[config.mk]
export PLATFORM = ihp-sg13g2
export DESIGN_NAME = dec_to_bin_seq
export DESIGN_NICKNAME = d
export VERILOG_FILES = /design/src/rtl/dec_to_bin_seq.sv
export SDC_FILE = /design/constraint.sdc
export NUM_CORES = 1
export LEC_CHECK = 0
export BUFFER_PORTS_ARGS = -buffer_cell sg13g2_buf_2
export CAP_MARGIN = 20
export CORE_MARGIN = 20
export CORE_UTILIZATION = 50
export CTS_CLUSTER_SIZE = 6
export DETAILED_ROUTE_END_ITERATION = 10
export GPL_ROUTABILITY_DRIVEN = 1
export GPL_TIMING_DRIVEN = 0
export MAX_ROUTING_LAYER = Metal4
export PLACE_DENSITY = 0.73
export SLEW_MARGIN = 20
export SYNTH_ARGS = -nofsm -noshare
export SYNTH_HDL_FRONTEND = slang
export SYNTH_SLANG_ARGS = --single-unit
[constraint.sdc]
create_clock -name clk -period 2.5 [get_ports clk]
set_input_delay 0.25 -clock clk [delete_from_list [all_inputs] [get_ports clk]]
set_output_delay 0.25 -clock clk [all_outputs]
set_load 0.02 [all_outputs]
[src/rtl/dec_to_bin_seq.sv]
// ---------------------------------------------------------------------------
// dec_to_bin_seq
//
// Converts a six-digit BCD number (000000..999999) to a 20-bit binary value
// using reverse double dabble. The 44-bit register {bcd[23:0], bin[19:0]}
// moves one bit per clock. A valid conversion takes 20 SHIFT cycles and then
// one DONE cycle, so done is high in the 21st cycle after the accept edge.
//
// Optional feature (macro DEC_TO_BIN_DIGIT_CHECK_EN):
//   When this macro is defined, an accept with any digit > 9 skips SHIFT and
//   enters DONE on the next edge with err=1 and bin_20=0. A valid accept
//   clears err. When the macro is undefined, err is constantly 0 and every
//   accept takes the 20-cycle SHIFT path.
//
// Ports:
//   clk               rising-edge clock
//   rst               asynchronous active-high reset
//   start             conversion request, sampled in IDLE only
//   digit_6..digit_1  BCD digits, digit_6 most significant, sampled at accept
//   busy              high while in SHIFT
//   done              one-cycle completion pulse (DONE state)
//   err               invalid-digit flag, updated on entry to DONE
//   bin_20            binary result, updated on entry to DONE
// ---------------------------------------------------------------------------
module dec_to_bin_seq (
   input  logic        clk,
   input  logic        rst,
   input  logic        start,
   input  logic [3:0]  digit_6,
   input  logic [3:0]  digit_5,
   input  logic [3:0]  digit_4,
   input  logic [3:0]  digit_3,
   input  logic [3:0]  digit_2,
   input  logic [3:0]  digit_1,
   output logic        busy,
   output logic        done,
   output logic        err,
   output logic [19:0] bin_20
);

   typedef enum logic [1:0] {
      IDLE  = 2'd0,
      SHIFT = 2'd1,
      DONE  = 2'd2
   } state_t;

   state_t      state;
   state_t      state_nxt;
   logic [43:0] sr;
   logic [43:0] sr_step;
   logic [4:0]  cnt;
   logic [23:0] digits_in;
   logic        last_iter;
   logic        bad_digit;

   // One reverse-double-dabble iteration: shift the whole register right,
   // then pull every BCD nibble that reached 8 or more back down by 3.
   function automatic logic [43:0] dabble_step(input logic [43:0] v);
      logic [43:0] s;
      s = v >> 1;
      for (int i = 0; i < 6; i++) begin
         if (s[20 + 4*i +: 4] >= 4'd8)
            s[20 + 4*i +: 4] = s[20 + 4*i +: 4] - 4'd3;
      end
      return s;
   endfunction

   function automatic logic any_nibble_above_9(input logic [23:0] d);
      logic bad;
      bad = 1'b0;
      for (int i = 0; i < 6; i++) begin
         if (d[4*i +: 4] > 4'd9)
            bad = 1'b1;
      end
      return bad;
   endfunction

   assign digits_in = {digit_6, digit_5, digit_4, digit_3, digit_2, digit_1};
   assign sr_step   = dabble_step(sr);
   // cnt counts completed iterations; the 20th happens while cnt == 19.
   assign last_iter = (cnt == 5'd19);

`ifdef DEC_TO_BIN_DIGIT_CHECK_EN
   assign bad_digit = any_nibble_above_9(digits_in);
`else
   assign bad_digit = 1'b0;
`endif

   // State register
   always_ff @(posedge clk or posedge rst) begin
      if (rst)
         state <= IDLE;
      else
         state <= state_nxt;
   end

   // Next state and outputs
   always_comb begin
      state_nxt = state;
      busy      = 1'b0;
      done      = 1'b0;
      case (state)
         IDLE: begin
            if (start)
               state_nxt = bad_digit ? DONE : SHIFT;
         end
         SHIFT: begin
            busy = 1'b1;
            if (last_iter)
               state_nxt = DONE;
         end
         DONE: begin
            done      = 1'b1;
            state_nxt = IDLE;
         end
         default: state_nxt = IDLE;
      endcase
   end

   // Datapath: shift register, iteration counter and held result
   always_ff @(posedge clk or posedge rst) begin
      if (rst) begin
         sr     <= '0;
         cnt    <= '0;
         bin_20 <= '0;
         err    <= 1'b0;
      end else begin
         case (state)
            IDLE: begin
               if (start) begin
                  sr  <= {digits_in, 20'd0};
                  cnt <= '0;
                  // Invalid digits go straight to DONE, so the result
                  // registers must be loaded on this same edge.
                  if (bad_digit) begin
                     bin_20 <= '0;
                     err    <= 1'b1;
                  end
               end
            end
            SHIFT: begin
               sr  <= sr_step;
               cnt <= cnt + 5'd1;
               if (last_iter) begin
                  bin_20 <= sr_step[19:0];
                  err    <= 1'b0;
               end
            end
            default: ;
         endcase
      end
   end

endmodule

### Word-level counts from Yosys, hierarchy flattened

Index checks and enable logic that the tools add are counted.

* register bits after elaboration: 71
* input port bits: 27
* output and inout port bits: 23
* logic and storage cells: 42

* $add $sub $neg: 7
* magnitude comparators: 6
* eq/ne operators: 5
* multiplexer cells: 15
* reduce and logical (&&, ||, !) cells: 5

Operator list (number)
* $pmux W44 S2: 1
* $mux W44: 1
* $mux W4: 6
* $ge A4 B4 Y1 const B: 5
* $sub A4 B2 Y4 const B: 5
* $pmux W5 S2: 1
* $reduce_and A2 Y1: 3
* $add A5 B1 Y5 const B: 1
* $eq A5 B5 Y1 const B: 1
* $mux W5: 1
* $ge A3 B4 Y1 const B: 1
* $mux W2: 2
* $ne A2 B2 Y1 const B: 2
* $pmux W2 S2: 1
* $sub A3 B2 Y4 const B: 1
* $eq A2 B1 Y1 const B: 1
* $eq A2 B2 Y1 const B: 1
* $logic_not A2 Y1: 1
* $mux W1: 2
* $reduce_bool A2 Y1: 1

### Longest topological paths before layout

Gate-level depths: netlist (run 1).

* depth in word-level cells: 3
* gate-level depth with buffers: 6

### Least setup slack after synthesis (run 1)

No wires, ideal clock.

* path kind: input port to flip-flop
* start: input start
* end: register sr[22]
* setup time: 0.138 ns
* data arrival time: 0.850 ns
* path slack: 1.512 ns
* stages: 4
* buffers on the path: 1
* cells stage by stage: nor2b_1 -> buf_2 -> mux2_1 -> a221oi_1

* cells in the longest elaborated chain, start to end: 2

Ends and longest elaborated chain
* start, declared: RTL line 28 `input logic start,`
* $ne A2 B2 Y1 (no line)
* $reduce_and A2 Y1 (no line)
* end signal, assigned: RTL line 131 `sr <= {digits_in, 20'd0};`
* end signal, assigned: RTL line 142 `sr <= sr_step;`
* end, declared: RTL line 49 `logic [43:0] sr;`

Every way passes these cells.
A chain may end at the register's enable or synchronous reset.

### Final worst setup path (run 1)

* start: register state[1]
* end: output busy

* cells in the longest elaborated chain, start to end: 2

Ends and longest elaborated chain
* start, declared: RTL line 47 `state_t state;`
* start signal, assigned: RTL line 94 `state <= state_nxt;`
* $eq A2 B1 Y1: RTL line 102 `case (state)`
* $mux W1: RTL line 102
* end, declared: RTL line 35 `output logic busy,`

Every way passes these cells.

==> results of run 1 <==
-- layout by cell type, fill, tap and decap left out, types with 3 or more instances in the layout --
master / instances
sg13g2_buf_1: 32
sg13g2_a22oi_1: 6
sg13g2_buf_2: 56
sg13g2_and4_1: 5
sg13g2_nand2b_1: 7
sg13g2_buf_8: 16
sg13g2_buf_4: 3
sg13g2_mux2_1: 54
sg13g2_o21ai_1: 9
sg13g2_and2_1: 26
sg13g2_nand2_1: 15
sg13g2_dfrbpq_1: 70
sg13g2_a221oi_1: 8
sg13g2_nor3_1: 3
sg13g2_xor2_1: 5
sg13g2_a21o_1: 19
sg13g2_a21oi_1: 7
sg13g2_nor2_1: 9
sg13g2_inv_1: 29
sg13g2_nand3_1: 7
sg13g2_or2_1: 6
-- flip-flops by register name (all words and copies together), names as in the netlist --
name	cells
bin_20	20
cnt	5
state	2
sr	43
-- worst max-delay path, stage by stage (launching register included) --
cell and delay [ns]:
sg13g2_dfrbpq_1 0.25, sg13g2_nand2b_1 0.13, sg13g2_inv_2 0.07, sg13g2_buf_2 0.11, sg13g2_buf_1 0.18, sg13g2_buf_2 0.14
sg13g2_buf_1 0.18, sg13g2_buf_2 0.15
-- Yosys cell counts (7+ instances only) --
cell type        number  area (µm²)
sg13g2_inv_1         19         103
sg13g2_nor2_1         9        65.3
sg13g2_nand2b_1       7        63.5
sg13g2_nand3_1        7        63.5
sg13g2_a21o_1        19         241
sg13g2_nand2_1       15         109
sg13g2_mux2_1        54         980
sg13g2_o21ai_1        9        81.6
sg13g2_a21oi_1        7        63.5
sg13g2_dfrbpq_1      70        3430
sg13g2_and2_1        26         236
sg13g2_buf_2          8        72.6
sg13g2_a221oi_1       8         116
-- power by group through the flow --
stage / sequential [mW] / combinational [mW] / clock [mW]
2_1_floorplan: 2.44 / 0.826 / 0
3_3_place_gp: 2.44 / 1.12 / 0
3_5_place_dp: 2.45 / 1.20 / 0
4_1_cts: 2.43 / 1.21 / 0.816
5_1_grt: 2.48 / 1.32 / 0.865
6_report: 2.43 / 1.20 / 0.801
-- worst paths after layout --
path,slack (ns),depth (start not counted),endpoint,start
max,0.71,7,busy,state[1]
min,0.12,3,sr[21],digit_1[1]
max reg2reg,1.09,6,sr[24],state[1]
min reg2reg,0.31,1,bin_20[8],bin_20[8]
max in group asynchronous,1.61,5,sr[36],rst
min in group asynchronous,0.31,3,cnt[4],rst
-- area by class of cell --
type | instances | area share (%)
Tie cell | 1 | 0.101
Timing Repair Buffer | 74 | 8.69
Inverter | 20 | 1.54
Clock inverter | 10 | 0.758
Multi-Input combinational cell | 195 | 33.7
Buffer | 16 | 2.02
Sequential cell | 70 | 47.8
Clock buffer | 17 | 5.46
-- metal layers --
| layer | routed length (µm) | GRT usage, % |
|---|---|---|
| Metal5 | 0 | - |
| Metal4 | 312 | 0 |
| Metal3 | 4780 | 10.8 |
| Metal2 | 5780 | 17.9 |
-- metrics by stage --
| stage | std cells | area [µm²] | hold WS (ns) |
|---|---|---|---|
| 2_1_floorplan | 302 | 6110 | 0.279 |
| 3_3_place_gp | 350 | 6540 | 0.302 |
| 3_5_place_dp | 376 | 6730 | 0.308 |
| 4_1_cts | 403 | 7180 | 0.110 |
| 5_1_grt | 403 | 7180 | 0.104 |
| 6_report | 403 | 7180 | 0.116 |
-- logic make-up (layout without fill, tap and decap cells) --
family | count (synthesis) | after routing | share of synthesized area [%]
flops | 70 | 70 | 56.1
mux | 54 | 54 | 16.0
buf+inv | 36 | 137 | 4.19
xor+xnor | 7 | 7 | 1.66
simple gates | 85 | 85 | 12.6
other cells | 1 | 1 | 0.119
compound gates | 49 | 49 | 9.29
==> impl_metrics.json, run 1 <==
{
  "postSynth.topFlopCell": "sg13g2_dfrbpq_1",
  "clkSlewWorstSetupHoldPaths_ns": 0.03,
  "seq_area_frac_synth_pct": 56.1,
  "placement_rows": 28,
  "critical_path.endpoint_type": "output pin",
  "min_path_type": "input port to flop",
  "pin_count_of_the_biggest_net_entering_global_routing": 17,
  "drtIter0Drc": 115,
  "clock_power_share_pct": 18.1,
  "worstPathArrival_ns": 1.54,
  "wl_per_cell_um": 27.0,
  "timing.final.ws_setup_ns": 0.709,
  "top_level_ports": 50,
  "cts_setup_buffers": 0,
  "post_drt_via_cell_ratio": 6.01,
  "synthesized_instance_count": 302,
  "grt.overflow.total": 0,
  "dieHeight_um": 151,
  "final_antenna_net_count": 0,
  "tapcell.inserted": 0,
  "grt_usage_pct": 9.69,
  "rsz0062_at_grt": "false",
  "max_cap_viol_count": 0,
  "preCtsSetupSlack_ns": 1.04,
  "cp_max_fo": 8,
  "clock_tree_root_driver_cell": "sg13g2_buf_4",
  "number_of_global_route_vias_before_repair": 2702,
  "die_area_mm2": 0.0227,
  "timing.final.max_slew_violations": 0,
  "chipWidth_um": 151,
  "timing.fmax_mhz": 558,
  "finalWorstPathRequiredPeriod_ns": 1.79,
  "pins_over_their_fanout_limit": 1,
  "grt_pass1_wl_um": 17300,
  "worst_slew_pin_slew_ns": 0.261,
  "routed-via-count": 2424,
  "clock_path_buffers": 2,
  "layout.core_utilization_pct": 61.7,
  "cell_area_synth_mm2": 0.00611,
  "totalWireLength_um": 10900,
  "vdd.ir_drop.worst_v": 0.00568,
  "timing.setup.tns_ns": 0,
  "critPathLaunchType": "flop",
  "postCtsHoldBufs": 0,
  "number_of_clock_buffers_inserted_by_tritoncts": 17,
  "fill_cells": 585,
  "num_antenna_cells": 0,
  "core_region_area_mm2": 0.0116,
  "detail_route.drc_violations": 0,
  "cts-htree-levels": 4,
  "final_critical_path_share_of_the_clock_period_pct": 71.6,
  "timing.critical_path.required_ns": 2.25,
  "multi_input_comb_area_mm2": 0.00242,
  "crit_type": "flop to output pin",
  "clock_sink_count": 70,
  "maxSlewHeadroom_pct": 89.6,
  "buffers_on_ports": 48,
  "power.total_mw": 4.43,
  "final_net_count": 422,
  "insertion_delay_ns": 0.33,
  "sequential_cell_area_mm2": 0.00343,
  "postSynthAreaPerCell_um2": 20.2,
  "cts_tree": "built",
  "power_frac_comb_pct": 27.0,
  "initial_core_util_pct": 52.5,
  "synth_warnings": 1,
  "synth_cell_types": 27,
  "area_growth_syn_to_layout_pct": 17.5,
  "sequentialPowerShare_pct": 54.9,
  "postCtsResizedCells": 0,
  "detail_route.first_pass.iterations": 4,
  "synth_nets": 329,
  "power.share.switching_pct": 24.6,
  "run_status": "finished, violations left",
  "violations": "max-fanout violations",
  "post_route_cells_drive_above_1_share_pct": 18.9,
  "antenna_violations_before_repair": 0,
  "total_switching_power_mw": 1.09,
  "hold_violations": 0,
  "internal_power_mw": 3.34,
  "gp_routability_congestion": 0.633,
  "synth.ff_latch_count": 70,
  "power.leakage_nw": 326,
  "fin_worst_skew_ns": 0.00236,
  "timing.final.setup_violations": 0,
  "final_hpwl_from_detailed_placement_um": 8210,
  "power.density_cell_area_mw_per_mm2": 616
}
No activity file was read; power rests on OpenSTA's default activity.
==> inputs of run 2 (changes only) <==
--- a/config.mk
+++ b/config.mk
@@ -5,6 +5,7 @@
 export SDC_FILE = /design/constraint.sdc
 export NUM_CORES = 1
 export LEC_CHECK = 0
+export ABC_AREA = 1
 export BUFFER_PORTS_ARGS = -buffer_cell sg13g2_buf_2
 export CAP_MARGIN = 20
 export CORE_MARGIN = 20
@@ -14,7 +15,7 @@
 export GPL_ROUTABILITY_DRIVEN = 1
 export GPL_TIMING_DRIVEN = 0
 export MAX_ROUTING_LAYER = Metal4
-export PLACE_DENSITY = 0.73
+export PLACE_DENSITY = 0.76
 export SLEW_MARGIN = 20
 export SYNTH_ARGS = -nofsm -noshare
 export SYNTH_HDL_FRONTEND = slang
==> constraint.sdc (replaced) <==
create_clock -name clk -period 1.6 [get_ports clk]
set_input_delay 0.16 -clock clk [delete_from_list [all_inputs] [get_ports clk]]
set_output_delay 0.16 -clock clk [all_outputs]
set_load 0.02 [all_outputs]
==> impl_metrics.json, run 2 <==
{
  "max_cap_viol_count": 0,
  "wl_per_cell_um": 23.4,
  "wl_metal2_um": 5960,
  "hold-path-endpoint": "sr[25]",
  "postCtsResizedCells": 0,
  "placedCellCount": 469,
  "area_growth_syn_to_layout_pct": 18.9,
  "detail_route.first_pass.iterations": 4,
  "hold-worst-slack_ns": 0.0276,
  "grt_pass1_wl_um": 18300,
  "top_level_ports": 50,
  "final_hpwl_from_detailed_placement_um": 8710,
  "insertion_delay_ns": 0.34,
  "clock_sink_count": 70,
  "post_drt_via_cell_ratio": 5.76,
  "clkSlewWorstSetupHoldPaths_ns": 0.03,
  "rsz0062_at_grt": "false",
  "gp_routability_congestion": 0.641,
  "timing.final.max_slew_violations": 0,
  "crit_type": "flop to flop",
  "totalWireLength_um": 11600,
  "worstHoldStart": "digit_2[1]",
  "critical_path.reg2reg.endpoint": "sr[29]",
  "synth_nets": 417,
  "antenna_violations_before_repair": 0,
  "final_antenna_net_count": 0,
  "cp_max_fo": 8,
  "number_of_clock_buffers_inserted_by_tritoncts": 17,
  "final_net_count": 516,
  "cts_tree": "built",
  "clock_tree_root_driver_cell": "sg13g2_buf_4",
  "dieHeight_um": 149,
  "preCtsSetupSlack_ns": 0.251,
  "metal4WireLength_um": 343,
  "timing.fmax_mhz": 735,
  "power.density_cell_area_mw_per_mm2": 927,
  "postSynth.topFlopCell": "sg13g2_dfrbpq_1",
  "detail_route.drc_violations": 0,
  "violations": "max-fanout violations",
  "drtIter0Drc": 151,
  "maxSlewHeadroom_pct": 89.5,
  "critPathLaunchType": "flop",
  "netlist_top_cells_count": "sg13g2_nand2_1 (98), sg13g2_dfrbpq_1 (70), sg13g2_o21ai_1 (50)",
  "vdd.ir_drop.worst_v": 0.00958,
  "reg2reg_from": "state[0]",
  "synth_largest_area_cell": "sg13g2_dfrbpq_1",
  "chipWidth_um": 149,
  "synthesized_instance_count": 390,
  "synth.most_common_cell": "sg13g2_nand2_1",
  "min_path_type": "input port to flop",
  "seq_area_frac_synth_pct": 57.8,
  "tapcell.inserted": 0,
  "grt.overflow.total": 0,
  "cell_area_synth_mm2": 0.00593,
  "power.leakage_nw": 317,
  "cell_count_of_the_worst_reg_to_reg_path": 8,
  "clock_path_buffers": 2,
  "placement_rows": 28,
  "mostFrequentLayoutCells": "sg13g2_nand2_1 (98), sg13g2_dfrbpq_1 (70), sg13g2_buf_2 (57)",
  "worst_hold_path_depth": 3,
  "reg_top3": "sr: 43 flops, bin_20: 20 flops, cnt: 5 flops",
  "timing.final.setup_violations": 0,
  "critical_path.endpoint_type": "flop",
  "final_critical_path_share_of_the_clock_period_pct": 85.0,
  "initial_core_util_pct": 51.7,
  "worst_slew_pin_slew_ns": 0.264,
  "wl_metal3_um": 5310,
  "hold_violations": 0,
  "cts_setup_buffers": 0,
  "core_region_area_mm2": 0.0115,
  "die_area_mm2": 0.0222,
  "pins_over_their_fanout_limit": 1,
  "max_flop_register": "sr",
  "cts-htree-levels": 4,
  "synth_area_leaders": "sg13g2_dfrbpq_1 (58%), sg13g2_nand2_1 (12%), sg13g2_o21ai_1 (7.6%)",
  "grt_usage_pct": 10.4,
  "timing.final.ws_setup_ns": 0.239,
  "finalWorstPathRequiredPeriod_ns": 1.36,
  "stdcell_count": 497,
  "post-synth-top-area-fraction_pct": 57.8,
  "post_route_cells_drive_above_1_share_pct": 15.7,
  "flip_flop_count_of_the_largest_register_after_layout": 43,
  "synth_cell_types": 15,
  "postSynthAreaPerCell_um2": 15.2,
  "layout_commonest_cell": "sg13g2_nand2_1",
  "routed-via-count": 2865,
  "number_of_global_route_vias_before_repair": 2967,
  "run_status": "finished, violations left",
  "power.total_mw": 6.54,
  "rrSetupSlack_ns": 0.24,
  "layout.core_utilization_pct": 61.5,
  "fin_worst_skew_ns": 0.00270,
  "timing.critical_path.required_ns": 1.81,
  "worstPathArrival_ns": 1.58,
  "pin_count_of_the_biggest_net_entering_global_routing": 17,
  "buffers_on_ports": 48,
  "num_antenna_cells": 0,
  "synth_warnings": 1,
  "postCtsHoldBufs": 1,
  "synth.ff_latch_count": 70
}
## run 2: cell families after synthesis
| kind of cell | after synthesis | share of synthesized area, % |
|---|---|---|
| flops | 70 | 57.8 |
| other cells | 1 | 0.122 |
| simple gates | 169 | 22.2 |
| buf+inv | 65 | 6.91 |
| compound gates | 85 | 13.0 |
## run 2: stage by stage
step	cell area, µm²	setup TNS [ns]
floorplan	5930	0
global placement	6370	-33.45
detailed placement	6590	0
CTS	7060	0
global route	7060	0
finish	7060	0
## run 2: metal layers
metal   track usage, %  vias to the layer above  part of all wire (%)
Metal1               -                     1505                     -
Metal2            19.0                     1300                    51
Metal3            11.8                       60                    46
Metal4               0                        0                   3.0
Metal5               -                        -                     0
## run 2: area by class of cell
cell class | instances | area, µm²
tie | 1 | 7.26
fill | 598 | 4430
buffer | 20 | 161
multi-input combinational | 254 | 2090
clock buffer | 17 | 392
inverter | 45 | 249
sequential | 70 | 3430
clock inverter | 10 | 54.4
timing repair buffer | 80 | 677
## run 2: how the worst max path moves through the flow
stage | slack (ns) | to | from | cells after the start
3_3_place_gp | -0.48 | bin_20[16] | rst | 2
4_1_cts | 0.23 | sr[29] | state[0] | 8
5_1_grt | 0.12 | sr[29] | state[0] | 8
2_1_floorplan | 0.01 | bin_20[0] | rst | 1
6_report | 0.24 | sr[29] | state[0] | 8
3_5_place_dp | 0.25 | sr[29] | state[0] | 8
## run 2: power breakdown
part | switching, mW | internal (mW)
registers | 0.323 | 3.38
logic | 0.939 | 0.647
clock network | 0.484 | 0.772
## run 2: critical path, cell delays in order, from the launching register on
cell and delay [ns]:
sg13g2_dfrbpq_1 0.23, sg13g2_o21ai_1 0.12, sg13g2_buf_2 0.11, sg13g2_buf_1 0.19
sg13g2_inv_2 0.13, sg13g2_buf_1 0.12, sg13g2_buf_1 0.18, sg13g2_nor2_1 0.11
sg13g2_a21oi_1 0.05
==> inputs of run 3 (changes only) <==
==> constraint.sdc (replaced) <==
create_clock -name clk -period 1.6 [get_ports clk]
set_input_delay 0.08 -clock clk [delete_from_list [all_inputs] [get_ports clk]]
set_output_delay 0.08 -clock clk [all_outputs]
set_load 0.02 [all_outputs]
==> impl_metrics.json, run 3 (synthesized netlist as in run 2, its figures left out) <==
{
  "postCtsResizedCells": 0,
  "cts-htree-levels": 4,
  "timing.fmax_mhz": 740,
  "fin_worst_skew_ns": 0.00536,
  "maxSlewHeadroom_pct": 89.6,
  "mostFrequentLayoutCells": "sg13g2_nand2_1 (98), sg13g2_dfrbpq_1 (70), sg13g2_buf_2 (57)",
  "vdd.ir_drop.worst_v": 0.00958,
  "grt_pass1_wl_um": 18500,
  "worstHoldStart": "digit_3[2]",
  "buffers_on_ports": 48,
  "reg_top3": "sr: 43 flops, bin_20: 20 flops, cnt: 5 flops",
  "detail_route.first_pass.iterations": 4,
  "placement_rows": 28,
  "power.density_cell_area_mw_per_mm2": 890,
  "timing.critical_path.required_ns": 1.80,
  "hold_violations": 0,
  "critical-path-top-cell-by-count": "sg13g2_o21ai_1",
  "critical-path-top-delay-family": "buffers and inverters",
  "power.leakage_nw": 304,
  "cts_tree": "built",
  "crit_chain": "o21ai_1 > buf_2 > buf_1 > inv_2 > buf_2 > buf_1 > o21ai_1 > o21ai_1",
  "pins_over_their_fanout_limit": 1,
  "post_route_cells_drive_above_1_share_pct": 15.1,
  "clkSlewWorstSetupHoldPaths_ns": 0.03,
  "max_flop_register": "sr",
  "die_area_mm2": 0.0222,
  "finalWorstPathRequiredPeriod_ns": 1.35,
  "worst_slew_pin_slew_ns": 0.261,
  "layout_commonest_cell": "sg13g2_nand2_1",
  "run_status": "finished, violations left",
  "antenna_violations_before_repair": 0,
  "wl_per_cell_um": 22.7,
  "number_of_global_route_vias_before_repair": 3035,
  "clock_sink_count": 70,
  "reg2reg_from": "state[0]",
  "core_region_area_mm2": 0.0115,
  "min_path_type": "input port to flop",
  "drtIter0Drc": 154,
  "area_growth_syn_to_layout_pct": 24.4,
  "num_antenna_cells": 0,
  "totalWireLength_um": 11700,
  "number_of_clock_buffers_inserted_by_tritoncts": 17,
  "insertion_delay_ns": 0.33,
  "flip_flop_count_of_the_largest_register_after_layout": 43,
  "detail_route.drc_violations": 0,
  "critPathSlowestCell": "sg13g2_dfrbpq_1",
  "cp_max_fo": 8,
  "gp_routability_congestion": 0.641,
  "hold-worst-slack_ns": 0.0320,
  "violations": "max-fanout violations",
  "final_net_count": 536,
  "timing.final.max_slew_violations": 0,
  "clock_tree_root_driver_cell": "sg13g2_buf_4",
  "final_critical_path_share_of_the_clock_period_pct": 84.4,
  "final_antenna_net_count": 0,
  "critical_path.n_buffers_inverters": 5,
  "critPathLaunchType": "flop",
  "clock_path_buffers": 2,
  "tapcell.inserted": 0,
  "post_drt_via_cell_ratio": 5.66,
  "final_hpwl_from_detailed_placement_um": 8710,
  "grt.overflow.total": 0,
  "worstPathArrival_ns": 1.55,
  "dieHeight_um": 149,
  "grt_usage_pct": 10.5,
  "chipWidth_um": 149,
  "initial_core_util_pct": 51.7,
  "layout.core_utilization_pct": 64.3,
  "pin_count_of_the_biggest_net_entering_global_routing": 17,
  "top_level_ports": 50,
  "crit_type": "flop to flop",
  "worstSetupStartpoint": "state[0]",
  "timing.final.setup_violations": 0,
  "critical_path.endpoint_type": "flop",
  "routed-via-count": 2924,
  "max_cap_viol_count": 0,
  "cpPeakStageDelay_ns": 0.25,
  "rsz0062_at_grt": "false"
}
[run 3: area by class of cell]
type,count,area (µm²)
Inverter,45,249
Fill cell,575,4100
Buffer,20,161
Clock buffer,17,392
Tie cell,1,7.26
Sequential cell,70,3430
Clock inverter,10,54.4
Timing Repair Buffer,100,1000
Multi-Input combinational cell,254,2090
[run 3: per-stage QoR]
step                      total power [mW]  std cells  worst slack, ns  setup TNS, ns  instance area (µm²)
final                                 6.57        517            0.249              0                 7380
after global routing                  6.92        517            0.119              0                 7380
after CTS                             6.60        516            0.234              0                 7370
after detailed placement              5.29        469            0.251              0                 6590
after global placement                5.15        438           -0.403         -27.85                 6370
after floorplan                       4.74        390           0.0911              0                 5930
[run 3: final timing paths]
path,endpoint,slack (ns),depth (start not counted)
worst max-delay path,sr[20],0.25,8
worst min-delay path,sr[30],0.03,5
worst max register to register,sr[20],0.25,8
worst min register to register,bin_20[5],0.29,2
max in group asynchronous,sr[20],1.08,5
min in group asynchronous,sr[17],0.22,4
[run 3: worst min-delay path, delay by kind of cell]
kind	cells	cell delay [ns]
simple gates	2	0.09
compound gates	1	0.06
buf+inv	2	0.09
[run 3: timing repair]
| item | in CTS | in global routing |
|---|---|---|
| hold buffers | 20 | 1 |
| setup buffers | 0 | 0 |
| hold endpoints to repair | 20 | 1 |
[run 3: report_power, final]
part / switching, mW / internal [mW] / total [mW]
registers: 0.322 / 3.38 / 3.70
clock network: 0.481 / 0.772 / 1.25
logic: 0.941 / 0.673 / 1.61
[run 3: metal layers]
metal	part of all wire (%)	routed length, µm	global-route usage [%]
Metal2	51	6040	19.5
Metal3	45	5240	11.6
Metal4	4.0	466	0
Metal5	0	0	-
